$ cat config.mk
export PLATFORM = asap7
export DESIGN_NAME = serial_add_ctrl
export DESIGN_NICKNAME = d
export VERILOG_FILES = /design/src/rtl/serial_add_ctrl.sv
export SDC_FILE = /design/constraint.sdc
export NUM_CORES = 1
export LEC_CHECK = 0
export BUFFER_PORTS_ARGS = -buffer_cell BUFx2_ASAP7_75t_R
export CAP_MARGIN = 20
export CELL_PAD_IN_SITES_DETAIL_PLACEMENT = 1
export CELL_PAD_IN_SITES_GLOBAL_PLACEMENT = 1
export CORE_MARGIN = 2
export CORE_UTILIZATION = 43
export CORNER = BC
export CTS_BUF_LIST = BUFx2_ASAP7_75t_R
export DETAILED_ROUTE_END_ITERATION = 6
export HOLD_SLACK_MARGIN = 3.0
export PLACE_DENSITY_LB_ADDON = 0.1
export SYNTH_ARGS = -nofsm -noshare
export SYNTH_HDL_FRONTEND = slang
export SYNTH_SLANG_ARGS = --single-unit
export TNS_END_PERCENT = 1
$ cat constraint.sdc
# times in ps, capacitances in fF
create_clock -name clk -period 220 [get_ports clk]
set_input_delay 44 -clock clk [delete_from_list [all_inputs] [get_ports clk]]
set_output_delay 44 -clock clk [all_outputs]
set_load 1 [all_outputs]
$ cat src/rtl/serial_add_ctrl.sv
// Bit-serial adder: one full_adder cell, LSB first, one bit per clk.
// Define SERIAL_ADD_SUB_EN to add the 'sub' port (a - b, cout=1 means no borrow).

module full_adder (
    input  logic a,
    input  logic b,
    input  logic cin,
    output logic c,
    output logic cout
);
    assign c    = a ^ b ^ cin;
    assign cout = (a & b) | (cin & (a ^ b));
endmodule

module serial_add_ctrl #(
    parameter int WIDTH = 8
) (
    input  logic             clk,
    input  logic             rst_n,
    input  logic             start,
    input  logic [WIDTH-1:0] a,
    input  logic [WIDTH-1:0] b,
    input  logic             cin,
`ifdef SERIAL_ADD_SUB_EN
    input  logic             sub,
`endif
    output logic             busy,
    output logic             done,
    output logic [WIDTH-1:0] sum,
    output logic             cout
);
    localparam int CNT_W = $clog2(WIDTH);
    localparam logic [CNT_W-1:0] CNT_LAST = CNT_W'(WIDTH - 1);

    typedef enum logic [1:0] {
        S_IDLE = 2'd0,
        S_RUN  = 2'd1,
        S_DONE = 2'd2
    } state_t;

    state_t           r_state;
    logic [WIDTH-1:0] r_sh_a;
    logic [WIDTH-1:0] r_sh_b;
    logic [WIDTH-1:0] r_sh_s;
    logic [WIDTH-1:0] r_sum;
    logic             r_carry;
    logic             r_cout;
    logic             r_done;
    logic [CNT_W-1:0] r_cnt;

    logic w_fa_b;
    logic w_fa_c;
    logic w_fa_cout;

`ifdef SERIAL_ADD_SUB_EN
    logic r_sub;
    // Subtract as a + ~b + 1: invert B here, carry preloaded with 1 at start.
    assign w_fa_b = r_sh_b[0] ^ r_sub;
`else
    assign w_fa_b = r_sh_b[0];
`endif

    full_adder u_fa (
        .a    (r_sh_a[0]),
        .b    (w_fa_b),
        .cin  (r_carry),
        .c    (w_fa_c),
        .cout (w_fa_cout)
    );

    always_ff @(posedge clk or negedge rst_n) begin
        if (!rst_n) begin
            r_state <= S_IDLE;
            r_sh_a  <= '0;
            r_sh_b  <= '0;
            r_sh_s  <= '0;
            r_sum   <= '0;
            r_carry <= 1'b0;
            r_cout  <= 1'b0;
            r_done  <= 1'b0;
            r_cnt   <= '0;
`ifdef SERIAL_ADD_SUB_EN
            r_sub   <= 1'b0;
`endif
        end else begin
            r_done <= 1'b0;
            case (r_state)
                S_IDLE: begin
                    if (start) begin
                        r_sh_a  <= a;
                        r_sh_b  <= b;
                        r_cnt   <= '0;
`ifdef SERIAL_ADD_SUB_EN
                        r_sub   <= sub;
                        r_carry <= sub ? 1'b1 : cin;
`else
                        r_carry <= cin;
`endif
                        r_state <= S_RUN;
                    end
                end
                S_RUN: begin
                    r_carry <= w_fa_cout;
                    r_sh_s  <= {w_fa_c, r_sh_s[WIDTH-1:1]};
                    r_sh_a  <= {1'b0, r_sh_a[WIDTH-1:1]};
                    r_sh_b  <= {1'b0, r_sh_b[WIDTH-1:1]};
                    if (r_cnt == CNT_LAST) begin
                        // Last bit: publish the finished word as DONE is entered.
                        r_cnt   <= '0;
                        r_sum   <= {w_fa_c, r_sh_s[WIDTH-1:1]};
                        r_cout  <= w_fa_cout;
                        r_done  <= 1'b1;
                        r_state <= S_DONE;
                    end else begin
                        r_cnt <= r_cnt + 1'b1;
                    end
                end
                S_DONE: begin
                    r_state <= S_IDLE;
                end
                default: begin
                    r_state <= S_IDLE;
                end
            endcase
        end
    end

    assign busy = (r_state == S_RUN);
    assign done = r_done;
    assign sum  = r_sum;
    assign cout = r_cout;

endmodule

==> flow_metrics.tcl, run 1 <==
set metrics [dict create \
    crit_fanout 18 \
    synthesis.area_um2 27.8 \
    num_io_pins 31 \
    outcome "finished, final reports clean" \
    hpwlAfterDp_um 398 \
    syn2layout_area_growth_pct 21.7 \
    dr.pass1.iters 2 \
    peakVddDrop_mv 6.09 \
    cts_hold_buf 0 \
    pwr-share-seq_pct 41.3 \
    ys_seq_area_share_pct 53.1 \
    rsz0062_at_grt "no" \
    routed_wl_um 555 \
    fin_nets 282 \
    numCtsBuffers 5 \
    path_clk_slew_ps 30 \
    avgSynthCellArea_um2 0.150 \
    hold_violations 0 \
    vias_per_cell 5.92 \
    htreeDepth 2 \
    clockBufferDepth 2 \
    synthCells 186 \
    grt_first_pass_wirelength_um 915 \
    die_area_um2 145 \
    crit_end "busy" \
    initial_core_util_pct 44.5 \
    cts_tree "built" \
    finalSetupViolCount 0 \
    swShare_pct 38.7 \
    maxSlewHeadroom_pct 58.2 \
    clock_latency_ps 39 \
    fin_crit_sh_pct 94.4 \
    power_frac_comb_pct 49.4 \
    cp-start-kind "flop" \
    internal_power_uw 838 \
    port_buffers 30 \
    slew_violations 0 \
    power_mw 1.37 \
    pwr-share-clk_pct 9.3 \
    crit_path_end_kind "output pin" \
    numClockSinks 39 \
    skew_ps 3.19 \
    tightest_slew_ps 134 \
    fillerInstances 468 \
    r2r_start "r_state[1]$_DFFE_PN0P_" \
    grt_pass1_vias 1836 \
    synth_warnings 1 \
    die_width_um 12.0 \
    first_iter_violations 33 \
    dp_cells 309 \
    grt_max_degree 40 \
    wl_m2_um 227 \
    ys_types 23 \
    criticalPathCategory "reg -> out" \
    min-delay-path-class "in -> async" \
    maxCapViolCount 0 \
    grtUsageTotal_pct 4.76 \
    leakage_nw 14.9 \
    power.density_mw_per_mm2 40400 \
    drcViolationCount 0 \
    drtAntennaViolNets 0 \
    arrival_ps 164 \
    startpoint "r_state[0]$_DFFE_PN0P_" \
    wl_per_cell_um 1.73 \
    vias 1894 \
    worstPathRequired_ps 176 \
    finalNonFillerCells 320 \
    reg2reg_setup_slack_ps 34 \
    cts_root_buf "BUFx2" \
    p_switching_uw 530 \
    placementRows 29 \
    core_um2 62.6 \
    utilization_pct 54.1 \
    grt_overflow 0 \
    dr_wl_m4_um 40 \
    place_congestion 0.533 \
    fmax_mhz 4810 \
    fin_tns_setup_ps 0 \
    post-route-min-period_ps 208 \
    drive_above_1_share_pct 30.5 \
    ys_ff_latch 39 \
    antennaDiodeCount 0 \
    wl_m3_um 269 \
    die_h_um 12.0 \
    rr_endpoint "r_sh_b[1]$_DFFE_PN0P_" \
    r2r_cells 4 \
]
layer usage:
metal	up-vias	part of all wire, %	global-route usage [%]
M4	23	7.2	1.70
M7	-	0	0
M2	1058	41	11.0
M5	0	3.1	1.44
M1	724	-	-
M6	0	0	0
M3	89	48	9.08
cell usage after synthesis:
cell type    number  share of area (%)
DFFASRHQNx1      39                 53
INVx1            34                5.3
AOI21x1          31                 13
OA211x2          15                6.3
OR3x1            15                4.7
AND2x2           10                3.1
AND3x1            9                2.8
AO21x1            7                2.2
BUFx3             4                1.3
OA21x2            3                1.1
BUFx2             2               0.52
BUFx6f            2                1.0
INVx2             2               0.42
INVx3             2               0.52
OAI21x1           2               0.84
OR4x1             2               0.73
AND4x1            1               0.37
BUFx4f            1               0.42
FAx1              1               0.73
NAND2x2           1               0.52
NOR2x1            1               0.31
OR5x1             1               0.42
TIEHIx1           1               0.16
state kept, by name, summed over array words and instances (netlist names):
signal   flops
r_sh_b       8
r_cnt        3
done         1
r_sh_s       7
r_carry      1
cout         1
sum          8
r_state      2
r_sh_a       8
layout by cell type, fill, tap and decap left out, types with 3 or more instances in the layout:
cell / instances
DFFASRHQNx1: 39
TIEHIx1: 39
BUFx2: 35
INVx1: 34
AOI21x1: 31
OR3x1: 15
OA211x2: 15
AND2x2: 10
AND3x1: 9
BUFx3: 8
AO21x1: 7
INVx2: 4
INVx3: 3
OA21x2: 3
power by group through the flow:
stage	registers, mW	logic (mW)	clock network, mW
3_3_place_gp	0.574	0.663	0
6_report	0.565	0.676	0.127
5_1_grt	0.575	0.712	0.136
2_1_floorplan	0.558	0.581	0
3_5_place_dp	0.574	0.672	0
4_1_cts	0.566	0.673	0.128
cell type report:
class                      instances  area, um^2  area share (%)
inverter                          38        1.76            5.21
multi-input combinational         99        10.4            30.6
sequential                        39        14.8            43.7
clock inverter                     3       0.175           0.517
tap                               58        1.69            4.99
tie                               39        1.71            5.04
clock buffer                       5       0.365            1.08
timing repair buffer              39        3.03            8.95
what timing repair did:
action | in CTS | in global routing
setup buffers | 0 | 3
resized for setup | 0 | 1
hold endpoints to repair | 0 | 0
endpoints found under the setup margin | 0 | 1
metrics by stage:
step / worst slack (ps) / instance area (um^2) / hold slack, ps
2_1_floorplan: 50.6 / 29.5 / 27.1
3_3_place_gp: 41.4 / 33.1 / 38.5
3_5_place_dp: 40.3 / 33.1 / 38.6
4_1_cts: 2.74 / 33.6 / 24.4
5_1_grt: 5.74 / 33.9 / 23.8
6_report: 12.3 / 33.9 / 20.2
cells by family after synthesis:
kind of cell,count (synthesis),synth area share (%)
compound gates,58,23.4
simple gates,40,13.0
flops,39,53.1
other cells,1,0.157
buf+inv,47,9.53
fa+ha+maj,1,0.733
how the worst min path moves through the flow:
stage                               start  slack, ps  depth (start not counted)               endpoint
CTS                                  b[7]         24                          3  r_sh_b[7]$_DFFE_PN0P_
finish                              rst_n         20                          1     sum[5]$_DFFE_PN0P_
floorplan                           rst_n         27                          0       cout$_DFFE_PN0P_
global placement    r_sh_a[6]$_DFFE_PN0P_         38                          1  r_sh_a[6]$_DFFE_PN0P_
global route                         b[7]         24                          3  r_sh_b[7]$_DFFE_PN0P_
detailed placement  r_sh_a[5]$_DFFE_PN0P_         39                          1  r_sh_a[5]$_DFFE_PN0P_
worst max-delay path, cell delays in order (launching register included):
cell and delay (ps):
DFFASRHQNx1 54, INVx3 14, NAND2x2 14, INVx3 17, BUFx2 20
Note: power is estimated with default switching activity, not from simulation.
==> inputs of run 2 (changes only) <==
Settings changed: ABC_AREA set to 1, CORE_UTILIZATION 43 to 28.
==> run 2 against run 1 <==
Sequential share of layout area shrank 5.1 points. Count of clock-buffer cells in the layout is the same. Die area is 49% higher. Final area rose by 13%. Fmax increased by 5.5%. Synthesized cell count increased by 20%. Cell count rose by 17%. Sequential power decreased by 10%. Via count rose by 5.0%. Utilization shrank 20 points. Register-to-register slack improved by 11 ps. Non-clock buffer count is 2 lower. Critical path type unchanged. Critical endpoint unchanged. Largest cell class unchanged.
==> flow_metrics.tcl, run 2 <==
set metrics [dict create \
    numCtsBuffers 5 \
    port_buffers 30 \
    dr.pass1.iters 2 \
    avgSynthCellArea_um2 0.144 \
    arrival_ps 153 \
    core_um2 112 \
    path_clk_slew_ps 30 \
    cp_slowest_cell "DFFASRHQNx1" \
    min-delay-path-class "in -> reg" \
    die_width_um 14.7 \
    grt_pass1_vias 2057 \
    async_reset_ff_share_pct 100 \
    hpwlAfterDp_um 443 \
    vias_per_cell 5.33 \
    wl_per_cell_um 1.68 \
    finalNonFillerCells 373 \
    criticalPathCategory "reg -> out" \
    antennaDiodeCount 0 \
    critPathMaxStageDelay_ps 50 \
    worstPathCellList "INVx2, NAND2x2, INVx4, BUFx2" \
    grt_overflow 0 \
    cts-resized-gates 0 \
    crit_fanout 12 \
    outcome "finished, final reports clean" \
    fmax_mhz 5080 \
    drive_above_1_share_pct 18.0 \
    cts_tree "built" \
    placementRows 39 \
    routed_wl_um 627 \
    grt_max_degree 44 \
    fillerInstances 672 \
    vias 1988 \
    ys_types 24 \
    place_congestion 0.516 \
    slew_violations 0 \
    fin_crit_sh_pct 89.5 \
    crit_end "busy" \
    clock_latency_ps 41 \
    maxCapViolCount 0 \
    clockBufferDepth 2 \
    cp.depth 4 \
    synthCells 223 \
    final_cell_mix "DFFASRHQNx1 (39), TIEHIx1 (39), INVx1 (38)" \
    rsz0062_at_grt "no" \
    tightest_slew_ps 144 \
    cts_hold_buf 0 \
    reg2reg_setup_slack_ps 44 \
    drcViolationCount 0 \
    r2r_cells 5 \
    post_cts.repair.setup_buffers 1 \
    synth_common_cells "DFFASRHQNx1 (39), INVx1 (38), NOR2x1 (33), NAND2x1 (30), OAI21x1 (19)" \
    synth_top_area_share_pct 45.9 \
    first_iter_violations 25 \
    ys_seq_area_share_pct 45.9 \
    syn2layout_area_growth_pct 19.1 \
    crit_path_end_kind "output pin" \
    synth_area_leaders "DFFASRHQNx1 (46%), NOR2x1 (9.0%), NAND2x1 (8.2%)" \
    htreeDepth 2 \
    utilization_pct 34.2 \
    yosysMostFrequentCell "DFFASRHQNx1" \
    maxSlewHeadroom_pct 54.9 \
    cp-start-kind "flop" \
    worstPathRequired_ps 176 \
    multiInputGateArea_um2 14.2 \
    numClockSinks 39 \
    leakage_nw 16.0 \
    rr_endpoint "sum[6]$_DFFE_PN0P_" \
    r2r_start "r_cnt[0]$_DFFE_PN0P_" \
    synth_warnings 1 \
    yosys.area.top_type "DFFASRHQNx1" \
    fin_nets 315 \
    initial_core_util_pct 28.7 \
    peakVddDrop_mv 7.24 \
    finalSetupViolCount 0 \
    num_io_pins 31 \
    die_h_um 14.7 \
    regArea_um2 14.8 \
    die_area_um2 217 \
    hold_violations 0 \
    cts_root_buf "BUFx2" \
    whs_path_depth 3 \
    ys.flop_type "DFFASRHQNx1" \
    drtAntennaViolNets 0 \
    critPathTopFamily "flip-flops" \
    power.density_mw_per_mm2 38200 \
    synthesis.area_um2 32.2 \
    post-route-min-period_ps 197 \
    fin_tns_setup_ps 0 \
    skew_ps 3.55 \
    startpoint "r_state[0]$_DFFE_PN0P_" \
    grt_first_pass_wirelength_um 1050 \
    grtUsageTotal_pct 3.84 \
    critPathBufInv 3 \
    dp_cells 364 \
    ys_ff_latch 39 \
]
[run 2: changes by cell type after synthesis, moves of 9 or more]
cell / before / now
NAND3x1: 0 / 9
NOR2x1: 1 / 33
NAND2x1: 0 / 30
AND3x1: 9 / 0
OA211x2: 15 / 0
OR3x1: 15 / 0
AND2x2: 10 / 1
AOI21x1: 31 / 16
OAI21x1: 2 / 19
[run 2: worst min path at each step]
| stage | from | endpoint | slack [ps] |
|---|---|---|---|
| 6_report | b[7] | r_sh_b[7]$_DFFE_PN0P_ | 10 |
| 3_5_place_dp | r_sh_a[7]$_DFFE_PN0P_ | r_sh_a[7]$_DFFE_PN0P_ | 40 |
| 2_1_floorplan | rst_n | cout$_DFFE_PN0P_ | 27 |
| 4_1_cts | b[7] | r_sh_b[7]$_DFFE_PN0P_ | 8 |
| 5_1_grt | b[7] | r_sh_b[7]$_DFFE_PN0P_ | 7 |
| 3_3_place_gp | r_sh_a[7]$_DFFE_PN0P_ | r_sh_a[7]$_DFFE_PN0P_ | 41 |
[run 2: final cells by class]
cell class	count	share of cell area (%)
Sequential cell	39	38.6
Multi-Input combinational cell	131	36.9
Timing Repair Buffer	37	7.46
Tap cell	78	5.93
Inverter	41	5.10
Tie cell	39	4.45
Clock buffer	5	0.951
Clock inverter	3	0.609
[run 2: report_power, final]
group	switching, mW	leakage, nW	internal [mW]
clock	0.100	0.381	0.0387
sequential	0.0722	4.41	0.435
combinational	0.518	11.2	0.302
total	0.691	16.0	0.775
[run 2: cell families after synthesis]
family	synth area share [%]
AO/OA/AOI/OAI	16.3
XOR/XNOR	0.498
adder cells (fa/ha/maj)	0.634
buffers and inverters	9.92
flip-flops	45.9
other	0.136
AND/OR/NAND/NOR	26.6
[run 2: stage by stage]
step	setup WS (ps)	area [um^2]	power, mW	hold WS [ps]
floorplan	54.7	33.8	1.26	27.1
global placement	42.0	37.6	1.35	40.7
detailed placement	41.3	37.6	1.35	39.9
CTS	19.8	38.3	1.49	8.00
global route	12.9	38.3	1.54	7.36
finish	23.1	38.3	1.47	9.94
[run 2: layer usage]
layer	vias up	wire (um)	track usage (%)	share of wire [%]
M2	1113	267	8.65	43
M4	25	40	1.65	6.4
M1	782	-	-	-
M5	0	27	1.37	4.3
M7	-	0	0	0
M3	68	292	7.19	47
M6	0	0	0	0
[run 2: tightest hold or removal path: stages]
cell and delay [ps]:
BUFx2 10, INVx1 6, OAI22x1 6
==> inputs of run 3 (changes only) <==
Settings changed: ABC_AREA 1 to not set, CORE_UTILIZATION 28 to 35.
==> run 3 against run 2 <==
First-iteration DRC count is 36% higher. Power fell by 7.1%. Largest power group unchanged. Critical endpoint unchanged. Final area is 12% lower. Utilization grew 10 points. Die area is 23% lower. Via count is 7.1% lower. Combinational power shrank 18%. Highest routed layer unchanged. Clock skew up 1.5 ps. Sequential share of layout area is 5.0 points higher. Routed wire length decreased by 14%.
==> flow_metrics.tcl, run 3 (synthesis gave the netlist of run 1 again) <==
set metrics [dict create \
    outcome "finished, final reports clean" \
    peakVddDrop_mv 6.49 \
    criticalPathCategory "reg -> out" \
    critPathMaxStageDelay_ps 54 \
    grt_first_pass_wirelength_um 914 \
    slew_violations 0 \
    path_clk_slew_ps 29 \
    worstPathCellList "INVx3, NAND2x2, INVx3, BUFx2" \
    layout_setup_ws_ps 7.61 \
    cts_root_buf "BUFx2" \
    vias 1846 \
    die_h_um 12.9 \
    routed_wl_um 538 \
    arrival_ps 168 \
    placementRows 32 \
    vias_per_cell 5.70 \
    grt_pass1_vias 1841 \
    drtAntennaViolNets 0 \
    post-route-min-period_ps 212 \
    fillerInstances 524 \
    finalNonFillerCells 324 \
    leakage_nw 14.8 \
    initial_core_util_pct 36.4 \
    clock_latency_ps 40 \
    numClockSinks 39 \
    port_buffers 30 \
    htreeDepth 2 \
    drive_above_1_share_pct 30.0 \
    worstPathRequired_ps 176 \
    num_io_pins 31 \
    grt_overflow 0 \
    min-delay-path-class "in -> async" \
    cp_slowest_cell "DFFASRHQNx1" \
    syn2layout_area_growth_pct 21.8 \
    skew_ps 5.02 \
    grt_max_degree 40 \
    dp_cells 315 \
    dpl_worst_slack_ps 33.2 \
    grtUsageTotal_pct 4.17 \
    crit_fanout 18 \
    final_cell_mix "DFFASRHQNx1 (39), TIEHIx1 (39), BUFx2 (36)" \
    core_um2 76.5 \
    maxSlewHeadroom_pct 59.9 \
    fin_nets 280 \
    antennaDiodeCount 0 \
    clockBufferDepth 2 \
    cp-start-kind "flop" \
    hold_violations 0 \
    finalSetupViolCount 0 \
    cts_tree "built" \
    die_area_um2 167 \
    numCtsBuffers 5 \
    tightest_slew_ps 128 \
    fmax_mhz 4710 \
    place_congestion 0.517 \
    first_iter_violations 34 \
    dr.pass1.iters 3 \
    drcViolationCount 0 \
    hpwlAfterDp_um 396 \
    power.density_mw_per_mm2 40200 \
    maxCapViolCount 0 \
    crit_path_end_kind "output pin" \
    fin_crit_sh_pct 96.5 \
    wl_per_cell_um 1.66 \
    critPathMostFrequentCell "INVx3" \
    die_width_um 12.9 \
]
-- run 3: changes by cell type in the layout (fill, tap and decap cells not counted), sizes merged, moves of 15 or more --
cell,previous run,this run
AOI21,16,31
OAI21,19,2
OA211,0,15
NOR2,33,1
OR3,0,15
NAND2,31,1
-- run 3: critical path: cells and delay by family (launching register included) --
| kind | cells | cell delay (ps) |
|---|---|---|
| buffers and inverters | 3 | 54 |
| flip-flops | 1 | 54 |
| AND/OR/NAND/NOR | 1 | 16 |
-- run 3: worst paths after layout --
| check | end | slack, ps | cells after the start | from |
|---|---|---|---|---|
| setup / recovery | busy | 8 | 4 | r_state[0]$_DFFE_PN0P_ |
| hold / removal | done$_DFF_PN0_ | 23 | 1 | rst_n |
| setup reg to reg | sum[4]$_DFFE_PN0P_ | 30 | 4 | r_state[0]$_DFFE_PN0P_ |
| hold reg to reg | sum[3]$_DFFE_PN0P_ | 39 | 1 | r_sh_s[4]$_DFFE_PN0P_ |
| max in group asynchronous | r_sh_b[5]$_DFFE_PN0P_ | 167 | 1 | rst_n |
| min in group clk | r_sh_a[2]$_DFFE_PN0P_ | 28 | 4 | a[2] |
-- run 3: repair_timing --
item	CTS	global route
setup endpoints to repair	0	1
gates resized for setup	0	1
hold buffers	0	0
setup buffers	0	1
-- run 3: metrics by stage --
stage	hold WS [ps]	total power, mW	util, %	cell area (um^2)	setup TNS, ps
2_1_floorplan	27.1	1.14	-	29.5	0
3_3_place_gp	38.6	1.24	43.4	33.2	0
3_5_place_dp	39.3	1.25	43.4	33.2	0
4_1_cts	24.8	1.38	44.2	33.8	0
5_1_grt	25.2	1.42	44.3	33.9	-0.0117
6_report	22.5	1.36	44.3	33.9	0
-- run 3: where the power goes --
part	switching [mW]	internal, mW	total [mW]
Sequential	0.111	0.451	0.562
Clock	0.0905	0.0417	0.132
Combinational	0.323	0.345	0.669
-- run 3: routing by layer --
metal | share of wire [%] | routed length [um] | GRT usage [%]
M2 | 45 | 241 | 9.89
M7 | 0 | 0 | 0
M4 | 7.6 | 41 | 2.03
M6 | 0 | 0 | 0
M3 | 45 | 240 | 7.45
M5 | 2.8 | 15 | 1.15
-- run 3: area by class of cell --
cell class | count | area (um^2) | share of cell area (%)
tie cells | 39 | 1.71 | 5.03
clock inverters | 2 | 0.146 | 0.430
flip-flops and latches | 39 | 14.8 | 43.6
multi-input cells | 99 | 10.4 | 30.5
well taps | 64 | 1.87 | 5.50
repair buffers | 37 | 2.86 | 8.43
inverters | 38 | 1.76 | 5.20
clock buffers | 6 | 0.437 | 1.29
